--- src/rtl/pipeline_ctrl_pkg.sv ---
// Shared definitions for the pipeline stall/flush sequencer: address width,
// FSM state and flush-kind encodings, and pipeline stage indices.
package pipeline_ctrl_pkg;

    // Width of every PC-sized bus (exception targets, redirect targets).
    localparam int ADDR_W = 32;

    // Stage indices. Index 0 is the oldest frontend stage.
    localparam int STAGE_IF    = 0;
    localparam int STAGE_ID    = 1;
    localparam int STAGE_ROB   = 2;
    localparam int STAGE_ISSUE = 3;
    localparam int STAGE_EXEC  = 4;

    typedef enum logic [1:0] {
        PCTRL_RUN      = 2'd0,
        PCTRL_FLUSH    = 2'd1,
        PCTRL_REDIRECT = 2'd2,
        PCTRL_RECOVER  = 2'd3
    } pctrl_state_e;

    // MISP is the reset value of the latched kind.
    typedef enum logic {
        FLUSH_KIND_MISP = 1'b0,
        FLUSH_KIND_EXC  = 1'b1
    } flush_kind_e;

endpackage

--- src/rtl/pipeline_ctrl_stall_suffix_or.sv ---
// Suffix-OR of per-stage stall requests: a stalled stage also holds every
// older (lower-index) stage behind it.
module stall_suffix_or #(
    parameter int WIDTH = 5
) (
    input  logic [WIDTH-1:0] req_i,
    output logic [WIDTH-1:0] stall_o
);

    logic acc;

    // Walk from the youngest stage down, accumulating any stall seen so far.
    always_comb begin
        acc     = 1'b0;
        stall_o = '0;
        for (int i = WIDTH - 1; i >= 0; i--) begin
            acc        = acc | req_i[i];
            stall_o[i] = acc;
        end
    end

endmodule

--- src/rtl/pipeline_ctrl.sv ---
// Central stall/flush sequencer. Converts stage stall requests into a
// back-propagating stall vector, and exception/mispredict events into a
// one-cycle flush, a PC redirect offered to fetch, and a recovery window
// during which the frontend is held.
//
// Redirect handshake: redirect_valid/redirect_pc form a valid/ready pair with
// fetch. A transfer happens on a clock edge where redirect_valid and
// redirect_ready are both high. Once valid is raised it stays high and
// redirect_pc stays stable until that transfer, unless an exception
// overrides the pending redirect by re-entering FLUSH with a new target.
module pipeline_ctrl
    import pipeline_ctrl_pkg::*;
#(
    parameter int STAGE_NUM       = 5,
    parameter int FRONTEND_STAGES = 2,
    parameter int RECOVERY_CYCLES = 2,
    parameter int REC_CNT_WIDTH   = 2
) (
    input  logic                 clk,
    input  logic                 rst,
    input  logic [STAGE_NUM-1:0] stall_req,
    input  logic                 exc_req,
    input  logic [ADDR_W-1:0]    exc_pc,
    input  logic                 mispredict_req,
    input  logic [ADDR_W-1:0]    mispredict_pc,
    input  logic                 redirect_ready,
    output logic [STAGE_NUM-1:0] stall,
    output logic [STAGE_NUM-1:0] flush,
    output logic                 redirect_valid,
    output logic [ADDR_W-1:0]    redirect_pc,
    output logic                 busy
);

    pctrl_state_e             state_q, state_d;
    flush_kind_e              kind_q, kind_d;
    logic [ADDR_W-1:0]        target_q, target_d;
    logic [REC_CNT_WIDTH-1:0] rec_cnt_q, rec_cnt_d;

    logic [STAGE_NUM-1:0]     base_stall;
    logic [STAGE_NUM-1:0]     fe_mask;

    stall_suffix_or #(
        .WIDTH (STAGE_NUM)
    ) u_suffix (
        .req_i   (stall_req),
        .stall_o (base_stall)
    );

    // Constant mask of the frontend stages, flushed on mispredict and held
    // while a redirect is pending or recovering.
    always_comb begin
        fe_mask = '0;
        for (int i = 0; i < STAGE_NUM; i++) begin
            fe_mask[i] = (i < FRONTEND_STAGES);
        end
    end

    // State register with synchronous reset; a pending redirect is dropped.
    always_ff @(posedge clk) begin
        if (rst) begin
            state_q   <= PCTRL_RUN;
            kind_q    <= FLUSH_KIND_MISP;
            target_q  <= '0;
            rec_cnt_q <= '0;
        end else begin
            state_q   <= state_d;
            kind_q    <= kind_d;
            target_q  <= target_d;
            rec_cnt_q <= rec_cnt_d;
        end
    end

    // Next-state logic. Exceptions are older than anything in flight, so they
    // always restart the sequence; a mispredict is only taken from RUN.
    always_comb begin
        state_d   = state_q;
        kind_d    = kind_q;
        target_d  = target_q;
        rec_cnt_d = rec_cnt_q;

        if (exc_req) begin
            state_d  = PCTRL_FLUSH;
            kind_d   = FLUSH_KIND_EXC;
            target_d = exc_pc;
        end else begin
            case (state_q)
                PCTRL_RUN: begin
                    if (mispredict_req) begin
                        state_d  = PCTRL_FLUSH;
                        kind_d   = FLUSH_KIND_MISP;
                        target_d = mispredict_pc;
                    end
                end
                PCTRL_FLUSH, PCTRL_REDIRECT: begin
                    if (redirect_ready) begin
                        if (RECOVERY_CYCLES == 0) begin
                            state_d = PCTRL_RUN;
                        end else begin
                            state_d   = PCTRL_RECOVER;
                            rec_cnt_d = REC_CNT_WIDTH'(RECOVERY_CYCLES);
                        end
                    end else begin
                        state_d = PCTRL_REDIRECT;
                    end
                end
                PCTRL_RECOVER: begin
                    if (rec_cnt_q <= REC_CNT_WIDTH'(1)) begin
                        state_d   = PCTRL_RUN;
                        rec_cnt_d = '0;
                    end else begin
                        rec_cnt_d = rec_cnt_q - 1'b1;
                    end
                end
                default: state_d = PCTRL_RUN;
            endcase
        end
    end

    // Output decode from the current state; everything is forced low while
    // reset is asserted.
    always_comb begin
        stall          = '0;
        flush          = '0;
        redirect_valid = 1'b0;
        redirect_pc    = '0;
        busy           = 1'b0;

        if (!rst) begin
            busy = (state_q != PCTRL_RUN);
            case (state_q)
                PCTRL_RUN: begin
                    stall = base_stall;
                end
                PCTRL_FLUSH: begin
                    flush          = (kind_q == FLUSH_KIND_EXC) ? '1 : fe_mask;
                    redirect_valid = 1'b1;
                    redirect_pc    = target_q;
                end
                PCTRL_REDIRECT: begin
                    stall          = base_stall | fe_mask;
                    redirect_valid = 1'b1;
                    redirect_pc    = target_q;
                end
                PCTRL_RECOVER: begin
                    stall = base_stall | fe_mask;
                end
                default: begin
                    stall = base_stall;
                end
            endcase
        end
    end

endmodule

--- config.mk ---
export PLATFORM = asap7
export DESIGN_NAME = pipeline_ctrl
export DESIGN_NICKNAME = d
export VERILOG_FILES = /design/src/rtl/pipeline_ctrl_pkg.sv /design/src/rtl/pipeline_ctrl_stall_suffix_or.sv /design/src/rtl/pipeline_ctrl.sv
export SDC_FILE = /design/constraint.sdc
export NUM_CORES = 1
export LEC_CHECK = 0
export BUFFER_PORTS_ARGS = -buffer_cell BUFx3_ASAP7_75t_R
export CORE_ASPECT_RATIO = 1.5
export CORE_MARGIN = 0.75
export CORE_UTILIZATION = 45
export CORNER = BC
export CTS_CLUSTER_DIAMETER = 10
export DETAILED_ROUTE_END_ITERATION = 6
export GPL_TIMING_DRIVEN = 1
export MAX_ROUTING_LAYER = M5
export PLACE_DENSITY_LB_ADDON = 0.1
export SYNTH_ARGS = -nofsm -noshare
export SYNTH_HDL_FRONTEND = slang
export SYNTH_HIERARCHICAL = 1
export SYNTH_MINIMUM_KEEP_SIZE = 0
export SYNTH_SLANG_ARGS = --single-unit
--- constraint.sdc ---
# times in ps, capacitances in fF
create_clock -name clk -period 220 [get_ports clk]
set_input_delay 33 -clock clk [delete_from_list [all_inputs] [get_ports clk]]
set_output_delay 33 -clock clk [all_outputs]
set_load 2 [all_outputs]
==> results_dict.tcl, run 1 <==
set metrics [dict create \
    status "completed" \
    grt_overflow 0 \
    timing.max_cap.violations 0 \
    tightestPinTransition_ps 75.35 \
    gr-usage-m2_pct 15.99 \
    placedCellCount 440 \
    max_slew_violation_count 0 \
    grt_max_degree 65 \
    synth_warnings 33 \
    io_pins 118 \
    hold_violations 0 \
    area_fraction_in_and_or_nand_and_nor_cells_after_synthesis_pct 32.25 \
    via_count 2683 \
    mapped_cells 266 \
    ctsRootBufferMaster "BUFx2" \
    fraction_of_layout_cells_with_a_size_suffix_above_1_pct 57.85 \
    initial_core_util_pct 46.46 \
    htree_num_levels 2 \
    power_frac_clock_pct 24.8 \
    detail-route-antenna-nets 0 \
    internal_pwr_total_uw 487.1 \
    gr-usage-m4_pct 2.356 \
    min_delay_path_depth 3 \
    num_antenna_cells 0 \
    floorplan.rows 37 \
    grt_util_all_layers_pct 11.03 \
    placeableCoreArea_um2 68.51 \
    ys_seq_elements 37 \
    slew_headroom_pct 76.45 \
    cts_buffer_depth 2 \
    synthAdderAreaFrac_pct 0 \
    die_area_um2 98.71 \
    critical_path_arrival_ps 177 \
    worst-r2r-setup-slack_ps 41 \
    timing.rr.end "target_q[5]$_SDFFE_PP0P_" \
    grt_util_m3_pct 17.09 \
    final-seq-area_um2 10.79 \
    cp_max_fo 9 \
    drt-initial-drc-count 42 \
    clock_tree_skew_after_final_layout_ps 3.188 \
    synthXorXnorAreaFrac_pct 0.5039 \
    wire_per_inst_um 1.485 \
    design.final.nets 455 \
    worstHoldPathType "in -> reg" \
    worstRegToRegCells 5 \
    drt_drc_violations_left 0 \
    gpl.final_weighted_congestion 0.6102 \
    io_buffers 117 \
    vias_per_cell 5.884 \
    syn-cell-area_um2 31.83 \
    grt_first_pass_wirelength_mm 1.066 \
    clock_sink_count 37 \
    rsz0062_at_grt "false" \
    power.switching_fraction_pct 27.97 \
    crit-reg2reg-launch "state_q[0]$_SDFFE_PP0P_" \
    min_delay_worst_endpoint "kind_q$_SDFFE_PP0P_" \
    power_density_cells_nw_per_um2 15180 \
    layoutNonFillerInstCount 456 \
    nFillCells 413 \
    tritoncts.num_buffers 5 \
    comb_power_share_pct 31.3 \
    die_height_um 11.80 \
    synth-compound-area-share_pct 25.10 \
    via_count_of_the_first_global_routing_pass 2720 \
    detailed_place_hpwl_um 514.3 \
    ys_types 22 \
    cp_data_required_time_ps 187 \
    worstSetupPathType "reg -> out" \
    synth_sequential_area_ratio_pct 33.90 \
    cp-start-kind "flip-flop" \
    layout_worst_path_cycle_share_pct 95.37 \
    finalWorstPathRequiredPeriod_ps 209.8 \
    totalNegativeSetupSlack_ps 0 \
    setup_violations 0 \
    combinational_family_with_the_most_area_after_synthesis "simple AND/OR/NAND/NOR gates" \
    sequentialPowerShare_pct 43.9 \
    synth.net_count 340 \
    critPathCaptureType "output pin" \
    route.final.wire_length_um 677 \
    area.growth.synth_to_final_pct 39.99 \
    drtPass1Iterations 3 \
    peak_supply_drop_v 0.004009 \
    clock_latency_late_sink_ps 39 \
    chipWidth_um 8.366 \
    worst_hold_startpoint "rst" \
    power.static_leakage_uw 0.02997 \
    multi_input_area_um2 18.47 \
    post_synth.cell_area_avg_um2 0.1197 \
    max_clock_freq_mhz 4766 \
    cts_tree "built" \
    worst_setup_hold_path_clk_slew_ps 25 \
    grt.busiest_layer "M3" \
    power_switching_uw 189.2 \
]
[synthesized netlist by cell type]
| cell type | number | area share (%) |
|---|---|---|
| AND3x1 | 2 | 0.55 |
| OR5x1 | 2 | 0.73 |
| OR3x1 | 2 | 0.55 |
| NAND2x1 | 35 | 9.6 |
| INVx1 | 9 | 1.2 |
| AO21x1 | 37 | 10 |
| OA21x2 | 4 | 1.3 |
| DFFHQNx1 | 37 | 34 |
| AOI21x1 | 3 | 1.1 |
| BUFx2 | 21 | 4.8 |
| OR2x2 | 1 | 0.27 |
| OR3x4 | 1 | 0.41 |
| OR4x1 | 1 | 0.32 |
| BUFx6f | 4 | 1.8 |
| AND2x2 | 36 | 9.9 |
| OA211x2 | 33 | 12 |
| XOR2x2 | 1 | 0.50 |
| AND2x4 | 1 | 0.46 |
| OR4x2 | 1 | 0.37 |
| NOR2x1 | 33 | 9.1 |
| BUFx4f | 1 | 0.37 |
| AO221x1 | 1 | 0.46 |
[stage by stage]
stage                     instance area (µm²)  hold WS, ps  utilization (%)  worst slack [ps]  power, µW
after global routing                    44.56        9.351            65.04             1.833      698.7
after detailed placement                42.95        43.54            62.69             36.27      510.3
after global placement                  42.95        43.30            62.69             37.78      509.4
after floorplan                         31.83        27.73                -             45.67      442.5
after CTS                               43.92        9.712            64.10             2.883      673.8
final                                   44.56        11.40            65.04             10.19      676.4
[placed cells by master, fill, tap and decap left out]
cell,n
AOI21x1,3
INVx1,9
AND2x4,1
OR3x4,1
AND2x2,36
BUFx6f,3
BUFx4f,3
OR4x1,1
DFFHQNx1,37
OA21x2,4
OR3x1,2
NOR2x1,33
AO21x1,37
OR5x1,2
OR4x2,1
OR2x2,1
NAND2x1,34
AND3x1,2
BUFx3,129
BUFx12,1
OA211x2,33
AO221x1,1
XOR2x2,1
BUFx2,6
NAND2x2,1
[layout make-up]
cell class	count	area share (%)
multi-input combinational	194	41.46
inverter	9	0.8835
clock buffer	8	1.865
sequential	37	24.21
tap	74	4.843
timing repair buffer	134	26.73
[critical path, cell delays in order (launching register included)]
cell      delay (ps)
DFFHQNx1          44
XOR2x2            25
NAND2x2           20
BUFx4f            24
NOR2x1             9
BUFx3             15
[how the worst max path moves through the flow]
stage / start / endpoint / depth (start not counted) / slack (ps)
4_1_cts: state_q[1]$_SDFFE_PP0P_ / redirect_pc[2] / 5 / 3
5_1_grt: state_q[1]$_SDFFE_PP0P_ / redirect_pc[28] / 5 / 2
3_5_place_dp: state_q[1]$_SDFFE_PP0P_ / redirect_pc[3] / 5 / 36
6_report: state_q[0]$_SDFFE_PP0P_ / redirect_pc[0] / 5 / 10
2_1_floorplan: state_q[1]$_SDFFE_PP0P_ / redirect_pc[10] / 5 / 46
3_3_place_gp: rst / redirect_pc[3] / 6 / 38
[routing by layer]
layer / routed length [µm] / share of wire, %
M7: 0 / 0
M6: 0 / 0
M5: 76 / 11
M4: 45 / 6.6
M3: 314 / 46
M2: 240 / 35
[registers in the layout, indices dropped and copies added, names as in the netlist]
signal	count
target_q	32
rec_cnt_q	2
state_q	2
kind_q	1
[power by group through the flow]
| stage | Clock, µW | Combinational (µW) | Sequential (µW) |
|---|---|---|---|
| 4_1_cts | 171 | 206 | 297 |
| 3_5_place_dp | 0 | 204 | 306 |
| 6_report | 168 | 212 | 297 |
| 5_1_grt | 179 | 221 | 299 |
| 2_1_floorplan | 0 | 138 | 305 |
| 3_3_place_gp | 0 | 203 | 306 |
[cells by family after synthesis]
kind of cell | Yosys count
flops | 37
buf+inv | 35
simple gates | 115
compound gates | 78
xor+xnor | 1
[repair_timing]
action	in CTS	in global routing
setup buffers	0	5
pin swaps	0	1
hold buffers	1	0
endpoints found under the hold margin	2	0
setup endpoints to repair	27	26
gates resized for setup	1	3
gates cloned	0	2
No activity file was read; power rests on OpenSTA's default activity.
==> run 2: changes to the inputs <==
--- a/config.mk
+++ b/config.mk
@@ -5,6 +5,7 @@
 export SDC_FILE = /design/constraint.sdc
 export NUM_CORES = 1
 export LEC_CHECK = 0
+export ABC_AREA = 1
 export BUFFER_PORTS_ARGS = -buffer_cell BUFx3_ASAP7_75t_R
 export CORE_ASPECT_RATIO = 1.5
 export CORE_MARGIN = 0.75
==> results_dict.tcl, run 2 <==
set metrics [dict create \
    nFillCells 525 \
    cts_tree "built" \
    synth_warnings 33 \
    synth_top_flop_cell "DFFHQNx1" \
    worst_hold_startpoint "redirect_ready" \
    critical_path_depth 6 \
    mapped_cells 370 \
    synth_sequential_area_ratio_pct 26.91 \
    die_height_um 13.06 \
    post_synth.cell_area_avg_um2 0.1084 \
    synth.net_count 444 \
    grt_overflow 0 \
    crit-reg2reg-launch "state_q[1]$_SDFFE_PP0P_" \
    via_count 3137 \
    cts_hold_buffers 0 \
    via_count_of_the_first_global_routing_pass 3279 \
    peak_supply_drop_v 0.005713 \
    placement.setup.worst_slack_ps 17.85 \
    design.final.nets 561 \
    cp_max_fo 7 \
    category_of_cells_accounting_for_the_largest_share_of_critical_path_delay "simple AND/OR/NAND/NOR gates" \
    route.final.wire_length_um 787 \
    synth.largest_area_cell "DFFHQNx1" \
    post_synth_main_area_contributors "DFFHQNx1 27%, OAI21x1 19%, NAND2x1 15%" \
    io_pins 118 \
    top_register "target_q" \
    power.static_leakage_uw 0.03311 \
    htree_num_levels 2 \
    max_slew_violation_count 0 \
    syn-cell-area_um2 40.10 \
    cp-start-kind "flip-flop" \
    final-seq-area_um2 10.79 \
    setup_violations 31 \
    critical_path_arrival_ps 191 \
    slew_headroom_pct 57.72 \
    min_delay_path_depth 3 \
    yosys.area.top_type_share_pct 26.91 \
    ys_seq_elements 37 \
    failed_checks "setup timing" \
    worst_setup_hold_path_clk_slew_ps 17 \
    worstHoldPathType "in -> reg" \
    die_area_um2 120.3 \
    ctsRootBufferMaster "BUFx4" \
    fraction_of_layout_cells_with_a_size_suffix_above_1_pct 35.25 \
    timing.rr.end "rec_cnt_q[0]$_SDFFE_PP0P_" \
    power_density_cells_nw_per_um2 13740 \
    drtPass1Iterations 2 \
    finalWorstPathRequiredPeriod_ps 223.8 \
    ys_types 18 \
    floorplan.rows 42 \
    drt_drc_violations_left 0 \
    initial_core_util_pct 46.11 \
    layoutNonFillerInstCount 572 \
    asyncSetResetFlopFracSynth_pct 0 \
    delay_of_the_slowest_cell_on_the_worst_path_ps 48 \
    clock_sink_count 37 \
    clock_tree_skew_after_final_layout_ps 1.632 \
    hold_violations 0 \
    wire_per_inst_um 1.376 \
    cts_buffer_depth 2 \
    layout_commonest_cell "BUFx3" \
    max_clock_freq_mhz 4468 \
    grt_first_pass_wirelength_mm 1.322 \
    most-common-layout-cells "130 x BUFx3, 74 x INVx1, 68 x NAND2x1, 67 x OAI21x1, 38 x AOI21x1" \
    detail-route-antenna-nets 0 \
    placedCellCount 552 \
    grt_max_degree 41 \
    critPathCaptureType "output pin" \
    finalWorstSetupSlack_ps -3.809 \
    drt-initial-drc-count 44 \
    synth.top_cells.by_count "75 x INVx1, 69 x NAND2x1, 67 x OAI21x1, 39 x NOR2x1, 38 x AOI21x1" \
    worst_path_max_delay_cell "DFFHQNx1" \
    tightestPinTransition_ps 135.3 \
    vias_per_cell 5.484 \
    cp_data_required_time_ps 187 \
    clock_latency_late_sink_ps 41 \
    crit_path_frequent_cell "NOR2x1" \
    gpl.final_weighted_congestion 0.5436 \
    io_buffers 117 \
    timing.max_cap.violations 0 \
    worstSetupPathType "reg -> out" \
    num_antenna_cells 0 \
    placeableCoreArea_um2 86.96 \
    area.growth.synth_to_final_pct 36.07 \
    timing.critical_path.buf_inv 2 \
    min_delay_worst_endpoint "state_q[0]$_SDFFE_PP0P_" \
    rsz0062_at_grt "true" \
    detailed_place_hpwl_um 581.9 \
    worstRegToRegCells 7 \
    status "finished with violations" \
    chipWidth_um 9.207 \
    worst-r2r-setup-slack_ps 22 \
    multi_input_area_um2 24.36 \
    grt_util_all_layers_pct 10.93 \
    layout_worst_path_cycle_share_pct 101.7 \
    largest_registers_ranked_by_flip_flop_count "target_q: 32 flops, rec_cnt_q: 2 flops, state_q: 2 flops" \
    path_cells "NOR2x1 > NOR2x2 > NAND2x2 > BUFx6f > NOR2x1 > BUFx3" \
    largest_register_ff_count 32 \
    yosys.cell_count.top_type "INVx1" \
    tritoncts.num_buffers 5 \
]
run 2: changes by cell type in the layout (fill, tap and decap cells not counted), sizes merged, moves of 5 or more:
cell | previous run | this run
OAI21 | 0 | 67
INV | 9 | 75
AO21 | 37 | 1
AOI21 | 3 | 38
NAND2 | 35 | 69
OA211 | 33 | 0
AND2 | 37 | 5
NOR2 | 33 | 40
BUF | 142 | 147
run 2: routing by layer:
layer,vias to the layer above,global-route usage [%],wire [µm],share of wire (%)
M1,1353,-,-,-
M2,1574,15.25,284,36
M3,149,18.79,402,51
M4,61,2.450,43,5.5
M5,0,4.138,57,7.2
M6,0,-,0,0
M7,-,-,0,0
run 2: metrics by stage:
step                util (%)  hold slack, ps  TNS, ps  cell area [µm²]  total power, µW
CTS                    61.85           6.344   -17.30            53.79            747.4
floorplan                  -           37.28        0            40.10            473.4
finish                 62.74           7.108   -65.43            54.56            749.9
detailed placement     59.19           46.69        0            51.47            543.4
global placement       59.19           45.90        0            51.47            541.6
global route           62.74           6.341   -316.7            54.56            771.8
run 2: how the worst max path moves through the flow:
stage	start	endpoint	slack, ps
3_5_place_dp	state_q[1]$_SDFFE_PP0P_	redirect_pc[21]	18
4_1_cts	state_q[1]$_SDFFE_PP0P_	redirect_pc[24]	-2
2_1_floorplan	state_q[1]$_SDFFE_PP0P_	redirect_pc[10]	32
3_3_place_gp	state_q[1]$_SDFFE_PP0P_	redirect_pc[26]	23
6_report	state_q[1]$_SDFFE_PP0P_	redirect_pc[1]	-4
5_1_grt	state_q[1]$_SDFFE_PP0P_	redirect_pc[23]	-11
run 2: logic make-up after synthesis:
family | after synthesis | synth area share (%)
compound gates | 111 | 32.22
buf+inv | 104 | 14.22
flops | 37 | 26.91
simple gates | 118 | 26.65
run 2: final cells by class:
class                      instances  share of cell area (%)
inverter                          75                   6.040
sequential                        37                   19.78
clock buffer                       8                   1.790
timing repair buffer             139                   23.25
multi-input combinational        229                   44.66
tap                               84                   4.490
run 2: power by group:
group / internal (µW) / leakage (µW) / switching (µW) / total (µW)
combinational: 117 / 0.0263 / 144 / 261
sequential: 278 / 0.00599 / 16.8 / 295
clock: 107 / 0.000783 / 87.1 / 194
run 2: worst register-to-register path, stage delays in order (launching register included):
cell and delay [ps]:
DFFHQNx1 48, BUFx3 20, AOI21x1 16, BUFx6f 33
INVx1 33, NOR2x1 19, NAND2x1 9, AOI21x1 9
run 2: what timing repair did:
action,4_1_cts,5_1_grt
endpoints found under the setup margin,33,33
gates cloned,3,0
setup buffers,7,2
resized for setup,17,11
pin swaps,3,1
